This design was run with modified .lib files in place of the original ASAP7 PDK's. Gate delays, capacitances and power were changed (see the excerpt below), so these are not the results of the original ASAP7. The PDK's .lef, .gds and wire RC files are unchanged.

<file path="src/rtl/program_counter_fetch.sv">
// Instruction-fetch front end: program counter, fetch register and FETCH/EXECUTE sequencer.
// Define PC_WRAP_HALT_EN to halt on a FETCH increment past the top address instead of wrapping.
module program_counter_fetch #(
    parameter int                ADDR_W     = 12,
    parameter int                DATA_W     = 8,
    parameter logic [ADDR_W-1:0] RESET_ADDR = 12'h000
) (
    input  logic                clk,
    input  logic                reset,
    input  logic                enable,
    input  logic                load,
    input  logic [ADDR_W-1:0]   load_addr,
    input  logic [DATA_W-1:0]   rom_data,
    output logic [ADDR_W-1:0]   direccion,
    output logic [DATA_W-1:0]   program_byte,
    output logic [DATA_W/2-1:0] instr,
    output logic [DATA_W/2-1:0] oprnd,
    output logic                phase,
    output logic                valid,
    output logic                halted
);

    typedef enum logic {
        FETCH   = 1'b0,
        EXECUTE = 1'b1
    } state_t;

    state_t              state_q, state_d;
    logic [ADDR_W-1:0]   pc_q, pc_d;
    logic [DATA_W-1:0]   byte_q, byte_d;
    logic                valid_q, valid_d;
    logic                halted_q, halted_d;
    logic                at_top_s;

    assign at_top_s = (pc_q == {ADDR_W{1'b1}});

    // Next-state logic for the sequencer, program counter and fetch register
    always_comb begin
        state_d  = state_q;
        pc_d     = pc_q;
        byte_d   = byte_q;
        valid_d  = valid_q;
        halted_d = halted_q;
        if (enable && !halted_q) begin
            case (state_q)
                FETCH: begin
                    byte_d  = rom_data;
                    valid_d = 1'b1;
                    state_d = EXECUTE;
                    if (load) begin
                        pc_d = load_addr;
                    end else begin
`ifdef PC_WRAP_HALT_EN
                        // Stop at the top of the address space rather than wrapping to zero
                        if (at_top_s) begin
                            halted_d = 1'b1;
                            pc_d     = pc_q;
                        end else begin
                            pc_d = pc_q + ADDR_W'(1);
                        end
`else
                        pc_d = pc_q + ADDR_W'(1);
`endif
                    end
                end
                EXECUTE: begin
                    state_d = FETCH;
                    if (load) begin
                        pc_d = load_addr;
                    end else begin
                        pc_d = pc_q;
                    end
                end
                default: begin
                    state_d = FETCH;
                end
            endcase
        end else begin
            state_d = state_q;
        end
`ifndef PC_WRAP_HALT_EN
        halted_d = 1'b0;
`endif
    end

    // State registers with synchronous reset taking priority over everything else
    always_ff @(posedge clk) begin
        if (reset) begin
            state_q  <= FETCH;
            pc_q     <= RESET_ADDR;
            byte_q   <= {DATA_W{1'b0}};
            valid_q  <= 1'b0;
            halted_q <= 1'b0;
        end else begin
            state_q  <= state_d;
            pc_q     <= pc_d;
            byte_q   <= byte_d;
            valid_q  <= valid_d;
            halted_q <= halted_d;
        end
    end

    assign direccion    = pc_q;
    assign program_byte = byte_q;
    assign instr        = byte_q[DATA_W-1:DATA_W/2];
    assign oprnd        = byte_q[DATA_W/2-1:0];
    assign phase        = state_q;
    assign valid        = valid_q;
    assign halted       = halted_q;

endmodule

</file>
<file path="config.mk">
export PLATFORM = asap7
export DESIGN_NAME = program_counter_fetch
export DESIGN_NICKNAME = d
export VERILOG_FILES = /design/src/rtl/program_counter_fetch.sv
export SDC_FILE = /design/constraint.sdc
export NUM_CORES = 1
export LEC_CHECK = 0
export BUFFER_PORTS_ARGS = -buffer_cell BUFx4_ASAP7_75t_R
export CAP_MARGIN = 20
export CORE_MARGIN = 3
export CORE_UTILIZATION = 50
export CORNER = TC
export DETAILED_ROUTE_END_ITERATION = 10
export HOLD_SLACK_MARGIN = 3.0
export PLACE_DENSITY = 0.85
export SETUP_SLACK_MARGIN = 5.0
export SLEW_MARGIN = 40
export SYNTH_ARGS = -nofsm -noshare
export SYNTH_HDL_FRONTEND = slang
export SYNTH_SLANG_ARGS = --single-unit
export TC_NLDM_LIB_FILES = /design/modified/asap7sc7p5t_AO_RVT_TT_nldm_211120.lib /design/modified/asap7sc7p5t_INVBUF_RVT_TT_nldm_220122.lib /design/modified/asap7sc7p5t_OA_RVT_TT_nldm_211120.lib /design/modified/asap7sc7p5t_SIMPLE_RVT_TT_nldm_211120.lib /design/modified/asap7sc7p5t_SEQ_RVT_TT_nldm_220123.lib
export TNS_END_PERCENT = 50
</file>
<file path="constraint.sdc">
# times in ps, capacitances in fF
create_clock -name clk -period 620 [get_ports clk]
set_input_delay 155 -clock clk [delete_from_list [all_inputs] [get_ports clk]]
set_output_delay 155 -clock clk [all_outputs]
set_load 1 [all_outputs]
</file>
<file path="asap7_excerpts/config.mk">
# Some lines of asap7/config.mk
# A value set with ?= is a default, which the design's own settings replace.
export DONT_USE_CELLS          = *x1p*_ASAP7* *xp*_ASAP7*
export DONT_USE_CELLS          += SDF* ICG*
export PLACE_DENSITY ?= 0.60
export MIN_ROUTING_LAYER       ?= M2
export MIN_CLK_ROUTING_LAYER   ?= M4
export MAX_ROUTING_LAYER       ?= M7
</file>
<file path="asap7_excerpts/tech.lef">
# Some lines of asap7/lef/asap7_tech_1x_201209.lef
LAYER M2
  TYPE ROUTING ;
  DIRECTION HORIZONTAL ;
  WIDTH 0.018 ;
  PITCH 0.045 0.036 ;
END M2
LAYER M3
  TYPE ROUTING ;
  DIRECTION VERTICAL ;
  PITCH 0.036 ;
  WIDTH 0.018 ;
END M3
LAYER M4
  TYPE ROUTING ;
  DIRECTION HORIZONTAL ;
  PITCH 0.048 ;
  WIDTH 0.024 ;
END M4
LAYER M5
  TYPE ROUTING ;
  DIRECTION VERTICAL ;
  PITCH 0.048 ;
  WIDTH 0.024 ;
END M5
LAYER M6
  TYPE ROUTING ;
  DIRECTION HORIZONTAL ;
  PITCH 0.064 ;
  WIDTH 0.032 ;
END M6
LAYER M7
  TYPE ROUTING ;
  DIRECTION VERTICAL ;
  PITCH 0.064 ;
  WIDTH 0.032 ;
  TYPE ROUTING ;
  DIRECTION VERTICAL ;
END M7
# Some lines of asap7/lef/asap7sc7p5t_28_R_1x_220121a.lef
SITE asap7sc7p5t
  CLASS CORE ;
  SIZE 0.054 BY 0.270 ;
END asap7sc7p5t
</file>
<file path="asap7_excerpts/setRC.tcl">
# Some lines of asap7/setRC.tcl
# kohm/um and fF/um, for estimates until the routed wires are extracted.
set_layer_rc -layer M2 -resistance 4.62311E-02 -capacitance 1.84542E-01
set_layer_rc -layer M3 -resistance 3.63251E-02 -capacitance 1.53955E-01
set_layer_rc -layer M4 -resistance 2.03083E-02 -capacitance 1.89434E-01
set_layer_rc -layer M5 -resistance 1.93005E-02 -capacitance 1.71593E-01
set_layer_rc -layer M6 -resistance 1.18619E-02 -capacitance 1.76146E-01
set_layer_rc -layer M7 -resistance 1.25311E-02 -capacitance 1.47030E-01
set_wire_rc -signal -resistance 3.23151E-02 -capacitance 1.73323E-01
set_wire_rc -clock -resistance 5.13971E-02 -capacitance 1.44549E-01
</file>
<file path="asap7_excerpts/modified/cells.lib">
/* modified .lib: these are not the original PDK's values */
/* An excerpt, not the whole library; the values are the modified ones that the flow read. Cells:
   for some kinds of gate, the type with the most total area after synthesis of the first run. Some
   cells of the worst setup path after layout of the first run are included. Delay tables are given
   for some arcs of that path, cut to the rows and columns near its slews and loads. The other
   tables are samples, cut to their first index points. All files have the units and conditions of
   the first. Other cells, attributes and tables are omitted. */
/* /design/modified/asap7sc7p5t_AO_RVT_TT_nldm_211120.lib (modified) */
library (asap7sc7p5t_AO_RVT_TT_nldm_211120) {
  delay_model : table_lookup;
  capacitive_load_unit (1,ff);
  leakage_power_unit : "1pW";
  time_unit : "1ps";
  voltage_unit : "1V";
  nom_voltage : 0.7;
  lu_table_template (delay_template_7x7_x1) {
    variable_1 : input_net_transition;
    variable_2 : total_output_net_capacitance;
  }
  cell (AOI211x1_ASAP7_75t_R) {
    area : 0.17496;
    leakage_power () {
      value : 144.689;
    }
    pin (Y) {
      direction : output;
      function : "(!A1 * !B * !C) + (!A2 * !B * !C)";
      timing () {
        related_pin : "A1";
        timing_sense : negative_unate;
        timing_type : combinational;
        cell_rise (delay_template_7x7_x1) {
          index_1 ("5, 10, 20");
          index_2 ("0.72, 1.44");
          values ( \
            "15.145, 19.9288", \
            "16.6304, 21.4271", \
            "19.1012, 23.956" \
          );
        }
      }
    }
    pin (A1) {
      direction : input;
      capacitance : 0.780284;
      rise_capacitance : 0.772693;
      fall_capacitance : 0.780284;
    }
    pin (A2) {
      direction : input;
      capacitance : 0.859805;
      rise_capacitance : 0.84481;
      fall_capacitance : 0.859805;
    }
    pin (B) {
      direction : input;
      capacitance : 0.836638;
      rise_capacitance : 0.823615;
      fall_capacitance : 0.836638;
    }
    pin (C) {
      direction : input;
      capacitance : 0.91598;
      rise_capacitance : 0.91598;
      fall_capacitance : 0.915334;
    }
  }
}
/* /design/modified/asap7sc7p5t_INVBUF_RVT_TT_nldm_220122.lib (modified) */
library (asap7sc7p5t_INVBUF_RVT_TT_nldm_211120) {
  lu_table_template (delay_template_7x7_x1) {
    variable_1 : input_net_transition;
    variable_2 : total_output_net_capacitance;
  }
  power_lut_template (power_template_7x7_x1) {
    variable_1 : input_transition_time;
    variable_2 : total_output_net_capacitance;
  }
  cell (BUFx2_ASAP7_75t_R) {
    area : 0.0729;
    leakage_power () {
      value : 193.725;
    }
    pin (Y) {
      direction : output;
      function : "A";
      internal_power () {
        related_pin : "A";
        rise_power (power_template_7x7_x1) {
          index_1 ("5, 10, 20");
          index_2 ("1.44, 2.88");
          values ( \
            "0.239834, 0.251304", \
            "0.234804, 0.245321", \
            "0.224334, 0.231048" \
          );
        }
      }
    }
    pin (A) {
      direction : input;
      capacitance : 0.443452;
      rise_capacitance : 0.443452;
      fall_capacitance : 0.443411;
    }
  }
  cell (BUFx4_ASAP7_75t_R) {
    area : 0.10206;
    pin (Y) {
      direction : output;
      function : "A";
      timing () {
        related_pin : "A";
        timing_sense : positive_unate;
        timing_type : combinational;
        cell_fall (delay_template_7x7_x1) {
          index_1 ("20, 40");
          index_2 ("2.88, 5.76");
          values ( \
            "31.7872, 35.4613", \
            "39.3007, 42.9702" \
          );
        }
      }
    }
    pin (A) {
      direction : input;
      capacitance : 0.447163;
      rise_capacitance : 0.447163;
      fall_capacitance : 0.447033;
    }
  }
  cell (INVx1_ASAP7_75t_R) {
    area : 0.04374;
    leakage_power () {
      value : 78.273;
    }
    pin (Y) {
      direction : output;
      function : "!A";
      timing () {
        related_pin : "A";
        timing_sense : negative_unate;
        timing_type : combinational;
        cell_fall (delay_template_7x7_x1) {
          index_1 ("80, 160");
          index_2 ("0.72, 1.44, 2.88");
          values ( \
            "18.2254, 24.9038, 34.8564", \
            "23.6444, 32.8008, 46.5838" \
          );
        }
      }
    }
    pin (A) {
      direction : input;
      capacitance : 0.483544;
      rise_capacitance : 0.483544;
      fall_capacitance : 0.483325;
    }
  }
}
/* /design/modified/asap7sc7p5t_OA_RVT_TT_nldm_211120.lib (modified) */
library (asap7sc7p5t_OA_RVT_TT_nldm_211120) {
  lu_table_template (delay_template_7x7_x1) {
    variable_1 : input_net_transition;
    variable_2 : total_output_net_capacitance;
  }
  power_lut_template (power_template_7x7_x1) {
    variable_1 : input_transition_time;
    variable_2 : total_output_net_capacitance;
  }
  cell (OA211x2_ASAP7_75t_R) {
    area : 0.11664;
    leakage_power () {
      value : 156.862;
    }
    pin (Y) {
      direction : output;
      function : "(A1 * B * C) + (A2 * B * C)";
      timing () {
        related_pin : "A1";
        timing_sense : positive_unate;
        timing_type : combinational;
        cell_rise (delay_template_7x7_x1) {
          index_1 ("5, 10");
          index_2 ("1.44, 2.88");
          values ( \
            "41.4182, 48.0097", \
            "43.6366, 50.2364" \
          );
        }
      }
      internal_power () {
        related_pin : "C";
        when : "(!A1 * A2 * B)";
        rise_power (power_template_7x7_x1) {
          index_1 ("5, 10");
          index_2 ("1.44, 2.88");
          values ( \
            "0.244484, 0.252515", \
            "0.241924, 0.250135" \
          );
        }
      }
    }
    pin (A1) {
      direction : input;
      capacitance : 0.346545;
      rise_capacitance : 0.343017;
      fall_capacitance : 0.346545;
    }
    pin (A2) {
      direction : input;
      capacitance : 0.367005;
      rise_capacitance : 0.366822;
      fall_capacitance : 0.367005;
    }
    pin (B) {
      direction : input;
      capacitance : 0.279607;
      rise_capacitance : 0.279607;
      fall_capacitance : 0.27516;
    }
    pin (C) {
      direction : input;
      capacitance : 0.287162;
      rise_capacitance : 0.287162;
      fall_capacitance : 0.281058;
    }
  }
}
/* /design/modified/asap7sc7p5t_SIMPLE_RVT_TT_nldm_211120.lib (modified) */
library (asap7sc7p5t_SIMPLE_RVT_TT_nldm_211120) {
  lu_table_template (delay_template_7x7_x1) {
    variable_1 : input_net_transition;
    variable_2 : total_output_net_capacitance;
  }
  cell (AND2x2_ASAP7_75t_R) {
    area : 0.08748;
    leakage_power () {
      value : 218.688;
    }
    pin (Y) {
      direction : output;
      function : "(A * B)";
      timing () {
        related_pin : "A";
        timing_sense : positive_unate;
        timing_type : combinational;
        cell_rise (delay_template_7x7_x1) {
          index_1 ("5, 10, 20");
          index_2 ("1.44, 2.88, 5.76");
          values ( \
            "20.014, 23.7046, 30.1166", \
            "21.2616, 24.941, 31.3777", \
            "23.6393, 27.3124, 33.7327" \
          );
        }
      }
    }
    pin (A) {
      direction : input;
      capacitance : 0.343161;
      rise_capacitance : 0.343161;
      fall_capacitance : 0.333773;
    }
    pin (B) {
      direction : input;
      capacitance : 0.373689;
      rise_capacitance : 0.373478;
      fall_capacitance : 0.373689;
    }
  }
  cell (NAND2x1_ASAP7_75t_R) {
    area : 0.08748;
    leakage_power () {
      value : 90.3231;
    }
    pin (Y) {
      direction : output;
      function : "(!A) + (!B)";
      timing () {
        related_pin : "A";
        timing_sense : negative_unate;
        timing_type : combinational;
        cell_rise (delay_template_7x7_x1) {
          index_1 ("5, 10");
          index_2 ("0.72, 1.44, 2.88");
          values ( \
            "9.75447, 12.5408, 17.9754", \
            "11.3669, 14.2448, 19.6612" \
          );
        }
      }
    }
    pin (A) {
      direction : input;
      capacitance : 0.901067;
      rise_capacitance : 0.901067;
      fall_capacitance : 0.868114;
    }
    pin (B) {
      direction : input;
      capacitance : 0.901201;
      rise_capacitance : 0.899847;
      fall_capacitance : 0.901201;
    }
  }
  cell (NOR2x1_ASAP7_75t_R) {
    area : 0.08748;
    leakage_power () {
      value : 72.2153;
    }
    pin (Y) {
      direction : output;
      function : "(!A * !B)";
      timing () {
        related_pin : "A";
        timing_sense : negative_unate;
        timing_type : combinational;
        cell_rise (delay_template_7x7_x1) {
          index_1 ("5, 10, 20");
          index_2 ("0.72, 1.44");
          values ( \
            "11.2054, 14.5927", \
            "13.0207, 16.4348", \
            "15.903, 19.702" \
          );
        }
      }
    }
    pin (A) {
      direction : input;
      capacitance : 0.771047;
      rise_capacitance : 0.742082;
      fall_capacitance : 0.771047;
    }
    pin (B) {
      direction : input;
      capacitance : 0.783229;
      rise_capacitance : 0.783229;
      fall_capacitance : 0.781327;
    }
  }
  cell (OR3x1_ASAP7_75t_R) {
    area : 0.08748;
    leakage_power () {
      value : 131.386;
    }
    pin (Y) {
      direction : output;
      function : "(A) + (B) + (C)";
      timing () {
        related_pin : "A";
        timing_sense : positive_unate;
        timing_type : combinational;
        cell_rise (delay_template_7x7_x1) {
          index_1 ("5, 10, 20");
          index_2 ("0.72, 1.44");
          values ( \
            "12.6395, 15.5467", \
            "14.2314, 17.1332", \
            "16.9626, 19.8714" \
          );
        }
      }
    }
    pin (A) {
      direction : input;
      capacitance : 0.597424;
      rise_capacitance : 0.597424;
      fall_capacitance : 0.595306;
    }
    pin (B) {
      direction : input;
      capacitance : 0.558593;
      rise_capacitance : 0.54716;
      fall_capacitance : 0.558593;
    }
    pin (C) {
      direction : input;
      capacitance : 0.558881;
      rise_capacitance : 0.546383;
      fall_capacitance : 0.558881;
    }
  }
  cell (TIELOx1_ASAP7_75t_R) {
    area : 0.04374;
    leakage_power () {
      value : 1.9536;
    }
    pin (L) {
      direction : output;
      function : "0";
    }
  }
}
/* /design/modified/asap7sc7p5t_SEQ_RVT_TT_nldm_220123.lib (modified) */
library (asap7sc7p5t_SEQ_RVT_TT_nldm_220123) {
  lu_table_template (delay_template_7x7) {
    variable_1 : input_net_transition;
    variable_2 : total_output_net_capacitance;
  }
  power_lut_template (passive_power_template_7x1) {
    variable_1 : input_transition_time;
  }
  cell (DFFHQNx1_ASAP7_75t_R) {
    area : 0.2916;
    leakage_power () {
      value : 330.821;
    }
    pin (QN) {
      direction : output;
      function : "IQN";
      timing () {
        related_pin : "CLK";
        timing_sense : non_unate;
        timing_type : rising_edge;
        cell_rise (delay_template_7x7) {
          index_1 ("20, 40");
          index_2 ("5.76, 11.52, 23.04");
          values ( \
            "111.531, 145.328, 210.61", \
            "119.259, 153.076, 218.335" \
          );
        }
      }
    }
    pin (CLK) {
      direction : input;
      capacitance : 0.346557;
      rise_capacitance : 0.346361;
      fall_capacitance : 0.346557;
      internal_power () {
        when : "(!D * !QN)";
        fall_power (passive_power_template_7x1) {
          index_1 ("5, 10");
          values ( \
            "0.539407, 0.536181" \
          );
        }
      }
    }
    pin (D) {
      direction : input;
      capacitance : 0.40794;
      rise_capacitance : 0.40794;
      fall_capacitance : 0.405665;
    }
    ff (IQN,IQNN) {
      clocked_on : "CLK";
      next_state : "!D";
    }
  }
}
</file>
(results with the modified .lib)
# ---- Word-level counts from Yosys, hierarchy flattened
# Index checks and enable logic that the tools add are counted.
# W data, S select, Z words.
dict set report word_totals {
  register_bits 22
  in_bits 24
  out_inout_bits 31
  word_cells 13
}
dict set report classes {
  n_addsub 1
  eq_ne 1
  n_mux 4
  bitwise_logic 1
  reduce_logical 2
}
# operator n
set ops {}
lappend ops {{$mux W12} 2}
lappend ops {{$pmux W12 S2} 1}
lappend ops {{$add A12 B1 Y12 const B} 1}
lappend ops {{$reduce_and A2 Y1} 2}
lappend ops {{$ne A2 B2 Y1 const B} 1}
lappend ops {{$pmux W1 S2} 1}
lappend ops {{$not A1 Y1} 1}

# ---- Logic depth before layout (Yosys ltp)
# Gate-level depths: netlist of the first run.
dict set report depth {
  ltp_word 3
  ltp_mapped 6
  ltp_nobuf 4
}

# ---- Least setup slack after synthesis of the first run
# OpenSTA, ideal clock, no wires.
dict set report synth_timing {
  path_type {input port to flip-flop}
  startpoint {input load}
  endpoint {register pc_q[10] (netlist: direccion[10])}
  setup_time_ps 29.5
  t_arrival_ps 319.3
  t_required_ps 590.5
  setup_slack_ps 271.3
  stages 5
  path_buffers 1
  cell_sequence {BUFx2 > INVx2 > NAND2x1 > OA21x2 > OA221x2}
}
dict set report synth_between {
  elab_chain_cells 2
}
# item line_no
set synth_rtl {}
lappend synth_rtl {{from (decl)} 11} ;# input logic load,
lappend synth_rtl {{$mux W12 / $ne A2 B2 Y1 (equally long branches)} n/a}
lappend synth_rtl {{$pmux W12 S2 / $reduce_and A2 Y1 (equally long branches)} n/a}
lappend synth_rtl {{to (signal assigned)} 96} ;# pc_q <= pc_d;
lappend synth_rtl {{to (decl)} 29} ;# logic [ADDR_W-1:0] pc_q, pc_d;
# Several ways; a longest one is shown, not always the timed one.
# A chain may end at the register's enable or synchronous reset.

# ---- Final worst setup path of the first run
dict set report layout_timing {
  startpoint {register state_q (netlist: phase)}
  endpoint {output phase}
}
# item line_no
set layout_lines {}
lappend layout_lines {{from (decl)} 28} ;# state_t state_q, state_d;
lappend layout_lines {{from (signal assigned)} 95} ;# state_q <= state_d;
lappend layout_lines {{to (decl)} 18} ;# output logic phase,
# No word-level cell between the ends.

# ---- Cells and area after synthesis of the first run, for the excerpt's cell types
# cell_type n area_um2
set synth_cell_usage {}
lappend synth_cell_usage {DFFHQNx1 22 6.415}
lappend synth_cell_usage {BUFx2 23 1.677}
lappend synth_cell_usage {OA211x2 13 1.516}
lappend synth_cell_usage {NAND2x1 14 1.225}
lappend synth_cell_usage {INVx1 26 1.137}
lappend synth_cell_usage {AOI211x1 4 0.700}
lappend synth_cell_usage {OR3x1 5 0.437}
lappend synth_cell_usage {AND2x2 4 0.350}
lappend synth_cell_usage {NOR2x1 2 0.175}
lappend synth_cell_usage {TIELOx1 1 0.044}
lappend synth_cell_usage {{types not in the excerpt (20)} 41 5.147}
lappend synth_cell_usage {{all cells} 155 18.823}

# ---- Cell delays on the worst setup path of the routed design of the first run
# Loads are pin plus wire capacitance. Wire resistance can move a delay away from a plain table lookup.
dict set report layout_path_start {
  path_type {flip-flop to output port}
  launch_clk_at_ps 45.5
}
# cell_type pins edges wire_delay_in_ps input_slew_ps load_cap_fF cell_delay_ps
set layout_arcs {}
lappend layout_arcs {DFFHQNx1 CLK->QN rise->rise 0.0 33.4 6.45 120.3}
lappend layout_arcs {INVx1 A->Y rise->fall 0.1 97.9 0.48 17.0}
lappend layout_arcs {BUFx4 A->Y fall->fall 0.0 21.0 1.34 30.2}
dict set report layout_capture {
  t_arrival_ps 213.4
  t_required_ps 465.0
  setup_slack_ps 251.6
}

(results with the modified .lib)
==> impl_metrics.yaml, run 1 <==
pwr:
  pwr-share-clk_pct: 19.3
  netSwitchingPower_uw: 24.1
  power.density_nw_per_um2: 3960
  p_seq_share_pct: 48.7
  p_leak_uw: 0.0273
  internal_power_uw: 70.2
  ir_drop_mv: 1.16
  combPwrFrac_pct: 32.0
  swShare_pct: 25.6
critical_path:
  path_max_fanout: 9
  worst_setup_path_end_kind: "output pin"
  crit_type: "flip-flop to output pin"
  crit_required_ps: 465
  reg2reg_slack_ps: 263
  r2r-start: "phase"
  startpoint_type: "flip-flop"
  reg2reg_to: "direccion[2]"
  r2r.worst_path.cells: 4
  crit_arrival_ps: 213
placement:
  gp_congestion: 0.481
  io_buffers: 53
  placed_cells: 225
  place_area_um2: 23.5
  hpwl_um: 415
drt:
  num_vias: 1485
  dr.first_iter.drc_count: 27
  drc: 0
  postRouteAntennaNets: 0
  wl_m4_um: 66
  m2_length_um: 149
  vias_per_cell: 6.48
  wirelength_um: 488
  dr_wl_m3_um: 209
  firstDrtPassIters: 4
  post_drt_wl_per_cell_um: 2.13
hold_path:
  hold_path.class: "flip-flop to flip-flop"
  min_path_cells: 1
  hp-start: "valid"
  holdPathEnd: "valid"
finish:
  mostFrequentLayoutCell: "BUFx4"
  final_cell_mix: "53 x BUFx4, 26 x INVx1, 22 x DFFHQNx1"
  antenna_cells: 0
  area_delta_synth_final_pct: 26.6
  drive_gt1_share_pct: 46.0
  final_cells: 229
  finalInstanceArea_um2: 23.8
  finalNetCount: 212
grt:
  first_global_vias: 1431
  overflow: 0
  grt_usage_pct: 4.03
  grt_start_max_net_pins: 27
  grt_pass1_wl_um: 763
synthesis:
  syn_inst: 155
  syn_avg_cell_area_um2: 0.121
  yosysUniqueCellTypes: 30
  seq_area_frac_synth_pct: 34.1
  mappedNetlistArea_um2: 18.8
  ys_seq_elements: 22
  ys_warn_count: 1
  synth_nets: 179
clock_tree:
  cts-hold-fix-buffers: 0
  insertion_delay_ps: 46
  postCtsSetupBuffers: 0
  clkTransAtPathRegs_ps: 33
  root_buffer: "BUFx2"
  cts_resized: 0
  cts_max_level: 1
  cts_tree: "done"
  clock-sinks: 22
  cts_max_path_buffers: 2
  cts_made_buffers: 3
floorplanning:
  core_um2: 34.6
  start_util_pct: 54.4
  fp.dieH_um: 12.1
  die_area_um2: 147
  die_w_um: 12.1
  rows: 21
  ioPinCount: 55
timing:
  grt_setup_unrepaired: "false"
  worstMarginPinSlew_ps: 169
  fmax_mhz: 2710
  finalHoldViolations: 0
  slew-limit-headroom_pct: 47.2
  report.final.slew_viol_count: 0
  holdWs_ps: 71.2
  tns_ps: 0
  fin_skew_ps: 4.17
  period_share_pct: 59.4
  setup_viol_count_final: 0
  min_period_ps: 368
status:
  status: "finished, final reports clean"
flow_run:
  maxCapViolCount: 0
[power groups by stage]
stage / clock network (µW) / registers (µW) / logic (µW)
3_3_place_gp: 0 / 47.5 / 30.3
2_1_floorplan: 0 / 46.9 / 18.8
4_1_cts: 18.4 / 46.0 / 30.8
5_1_grt: 19.4 / 46.2 / 32.0
3_5_place_dp: 0 / 47.6 / 30.7
6_report: 18.2 / 45.9 / 30.2
[synthesized netlist by cell type (all sizes together)]
cell type	count	area [µm²]
OAI21	2	0.233
AO21	3	0.262
OA221	2	0.467
NOR2	2	0.175
OA211	13	1.52
OR4	4	0.423
AO32	2	0.233
AOI211	4	0.700
OR2	3	0.262
NAND2	14	1.22
OA21	4	0.408
TIELO	1	0.0437
AND2	4	0.350
AND5	1	0.117
AOI21	3	0.350
AO33	1	0.146
AOI221	3	0.612
NAND3	1	0.160
OAI22	5	0.729
DFFHQN	22	6.42
AND3	2	0.175
BUF	25	1.91
OR5	1	0.117
NOR3	1	0.160
INV	27	1.20
OR3	5	0.437
[per-stage QoR]
stage | setup WS [ps] | total power, µW | util (%)
after CTS | 251 | 95.1 | 68.9
after global placement | 201 | 77.8 | 68.1
after detailed placement | 195 | 78.3 | 68.1
final | 252 | 94.4 | 68.9
after floorplan | 271 | 65.7 | -
after global routing | 237 | 97.6 | 68.9
[worst max-delay path: stages, from the launching register on]
cell	delay, ps
DFFHQNx1	120
INVx1	17
BUFx4	30
[flip-flops by register name, indices dropped and copies added, names as in the netlist]
| register | cells |
|---|---|
| valid | 1 |
| phase | 1 |
| direccion | 12 |
| program_byte | 8 |
[how the worst max path moves through the flow]
stage                start       endpoint  slack [ps]  cells after the start
detailed placement  enable   direccion[2]         195                      5
floorplan             load  direccion[10]         271                      5
finish               phase          phase         252                      2
global route         phase          phase         237                      2
CTS                  phase          phase         251                      2
global placement    enable   direccion[2]         201                      5
[logic make-up after synthesis]
kind of cell / count (synthesis) / share of synthesized area (%)
compound gates: 42 / 30.1
buf+inv: 52 / 16.5
flops: 22 / 34.1
other cells: 1 / 0.232
simple gates: 38 / 19.1
[final cells by class]
| class | instances | area (µm²) |
|---|---|---|
| Sequential cell | 22 | 6.42 |
| Clock buffer | 3 | 0.219 |
| Tap cell | 42 | 1.22 |
| Timing Repair Buffer | 53 | 5.41 |
| Multi-Input combinational cell | 80 | 9.26 |
| Clock inverter | 1 | 0.0729 |
| Inverter | 27 | 1.20 |
| Fill cell | 185 | 10.8 |
| Tie cell | 1 | 0.0437 |
[layer usage]
layer | GRT usage, % | up-vias | share of wire, %
M2 | 7.12 | 760 | 31
M1 | - | 578 | -
M6 | 0 | 0 | 0
M5 | 3.04 | 0 | 13
M7 | 0 | - | 0
M4 | 2.70 | 40 | 14
M3 | 7.22 | 107 | 43
Power figures use the tool's default switching activity.
==> inputs of run 2 (changes only) <==
Settings changed: ABC_AREA from default to 1, PLACE_DENSITY 0.85 to 0.83.
Clock period 620 ps to 380 ps, I/O delays scaled along.
(results with the modified .lib)
==> run 2 against run 1 <==
  * Critical path depth is 1 higher
  * Die area is 6.2% higher
  * Synthesized cell count is 17% higher
  * Worst setup slack worse by 160 ps
  * Sequential cell count stayed put
  * Non-clock buffer count is 1 higher
  * Cell count is 14% higher
  * Largest power group unchanged
==> impl_metrics.yaml, run 2 <==
status:
  status: "finished, final reports clean"
finish:
  largest_reg_flops: 12
  area_delta_synth_final_pct: 23.0
  mostFrequentLayoutCell: "BUFx4"
  drive_gt1_share_pct: 46.3
  finalNetCount: 240
  n_fill_cell: 233
  antenna_cells: 0
  final_cell_mix: "53 x BUFx4, 23 x INVx1, 22 x DFFHQNx1"
synthesis:
  synth_top_area_cell: "DFFHQNx1"
  ys_warn_count: 1
  synth_nets: 206
  synth_xor_area_share_pct: 0
  synth_compound_area_share_pct: 24.5
  synthTopCellsByCount: "23 x INVx1, 22 x DFFHQNx1, 20 x BUFx2, 20 x NAND2x1, 20 x OA21x2"
  synthArstFlopShare_pct: 0
  ys_seq_elements: 22
  syn_avg_cell_area_um2: 0.116
  ys.flop_type: "DFFHQNx1"
  seq_area_frac_synth_pct: 30.3
  syn_inst: 182
  synth_comb_area_leader: "simple AND/OR/NAND/NOR gates"
  synthTopCellsByArea: "DFFHQNx1 30%, OA21x2 9.6%, NAND2x1 8.3%"
  yosysTopAreaCellShare_pct: 30.3
  yosys.area_share.adder_pct: 0
  mappedNetlistArea_um2: 21.2
  yosysUniqueCellTypes: 31
  yosysMostFrequentCell: "INVx1"
  synth-simple-area-share_pct: 26.6
drt:
  wirelength_um: 492
  firstDrtPassIters: 3
  drc: 0
  postRouteAntennaNets: 0
  dr.first_iter.drc_count: 7
  post_drt_wl_per_cell_um: 1.89
  vias_per_cell: 5.73
  num_vias: 1490
timing:
  setup_viol_count_final: 0
  finalHoldViolations: 0
  period_share_pct: 76.2
  slew-limit-headroom_pct: 75.8
  worstMarginPinSlew_ps: 77.5
  min_period_ps: 290
  report.final.slew_viol_count: 0
  grt_setup_unrepaired: "false"
  fmax_mhz: 3450
  holdWs_ps: 66.0
  tns_ps: 0
  fin_skew_ps: 2.65
critical_path:
  r2r-start: "phase"
  path_max_fanout: 4
  worst_setup_path_end_kind: "output pin"
  crit_required_ps: 285
  r2r.worst_path.cells: 6
  crit_type: "flip-flop to output pin"
  startpoint_type: "flip-flop"
  reg2reg_to: "direccion[1]"
  reg2reg_slack_ps: 98
  crit_arrival_ps: 195
  critPathLaunch: "phase"
placement:
  hpwl_um: 422
  io_buffers: 53
  gp_congestion: 0.494
floorplanning:
  core_um2: 40.2
  fp.dieH_um: 12.5
  start_util_pct: 52.6
  die_area_um2: 156
  ioPinCount: 55
  rows: 23
  die_w_um: 12.5
clock_tree:
  cts-hold-fix-buffers: 0
  insertion_delay_ps: 44
  clkTransAtPathRegs_ps: 30
  cts_resized: 0
  cts_tree: "done"
  root_buffer: "BUFx2"
  cts_made_buffers: 3
  clock-sinks: 22
  cts_max_level: 1
  cts_max_path_buffers: 2
  postCtsSetupBuffers: 0
pwr:
  power.density_nw_per_um2: 6070
  ir_drop_mv: 1.91
  p_leak_uw: 0.0306
hold_path:
  hp-start: "reset"
  hold_path.class: "input pin to flip-flop"
  holdPathEnd: "direccion[11]"
  min_path_cells: 2
flow_run:
  maxCapViolCount: 0
grt:
  overflow: 0
  grt_start_max_net_pins: 17
  grt_usage_pct: 3.90
  first_global_vias: 1502
  grt_pass1_wl_um: 752
-- run 2: changes by cell type in the layout (fill, tap and decap cells not counted), moves of 5 or more --
cell	change
INVx2	+5
NAND2x1	+6
OA21x2	+16
AOI21x1	+5
NOR2x1	+9
NAND3x1	+6
AO21x1	+7
OA211x2	-13
-- run 2: worst max-delay path, cell delays in order, from the launching register on --
cell and delay [ps]:
DFFHQNx1 86, BUFx3 30, INVx5 8, BUFx4 26
-- run 2: worst max-delay path by stage --
| stage | slack (ps) | depth (start not counted) | endpoint |
|---|---|---|---|
| floorplan | 117 | 5 | program_byte[5] |
| global placement | 63 | 7 | direccion[1] |
| detailed placement | 60 | 7 | direccion[1] |
| CTS | 89 | 3 | phase |
| global route | 80 | 2 | direccion[0] |
| finish | 90 | 3 | phase |
-- run 2: cell families after synthesis --
kind of cell,count (synthesis)
flops,22
other cells,1
compound gates,47
buf+inv,57
simple gates,55
-- run 2: metal layers --
layer,global-route usage [%],up-vias,routed length (µm)
M1,-,619,-
M2,6.75,755,157
M3,6.44,84,190
M4,4.45,32,104
M5,1.87,0,40
M6,0,0,0
M7,0,-,0
-- run 2: cell type report --
cell class | count | area [µm²] | area share (%)
Sequential cell | 22 | 6.42 | 24.6
Tie cell | 1 | 0.0437 | 0.168
Timing Repair Buffer | 54 | 5.50 | 21.1
Clock buffer | 3 | 0.219 | 0.840
Multi-Input combinational cell | 102 | 10.8 | 41.5
Tap cell | 46 | 1.34 | 5.15
Inverter | 32 | 1.71 | 6.55
-- run 2: where the power goes --
part	switching [µW]	internal (µW)	total, µW	leakage [µW]
registers	3.25	70.1	73.4	0.00717
clock network	16.2	11.4	27.6	0.000291
logic	21.8	35.2	57.0	0.0231
total	41.3	117	158	0.0306
-- run 2: stage by stage --
stage                     utilization [%]  power, µW  instances  cell area (µm²)  setup WS, ps
after detailed placement             64.2        134        257             25.8          59.5
after global routing                 64.7        165        260             26.0          79.8
after CTS                            64.7        160        260             26.0          88.7
after global placement               64.2        134        257             25.8          63.4
final                                64.7        158        260             26.0          90.4
after floorplan                         -        114        182             21.2           117
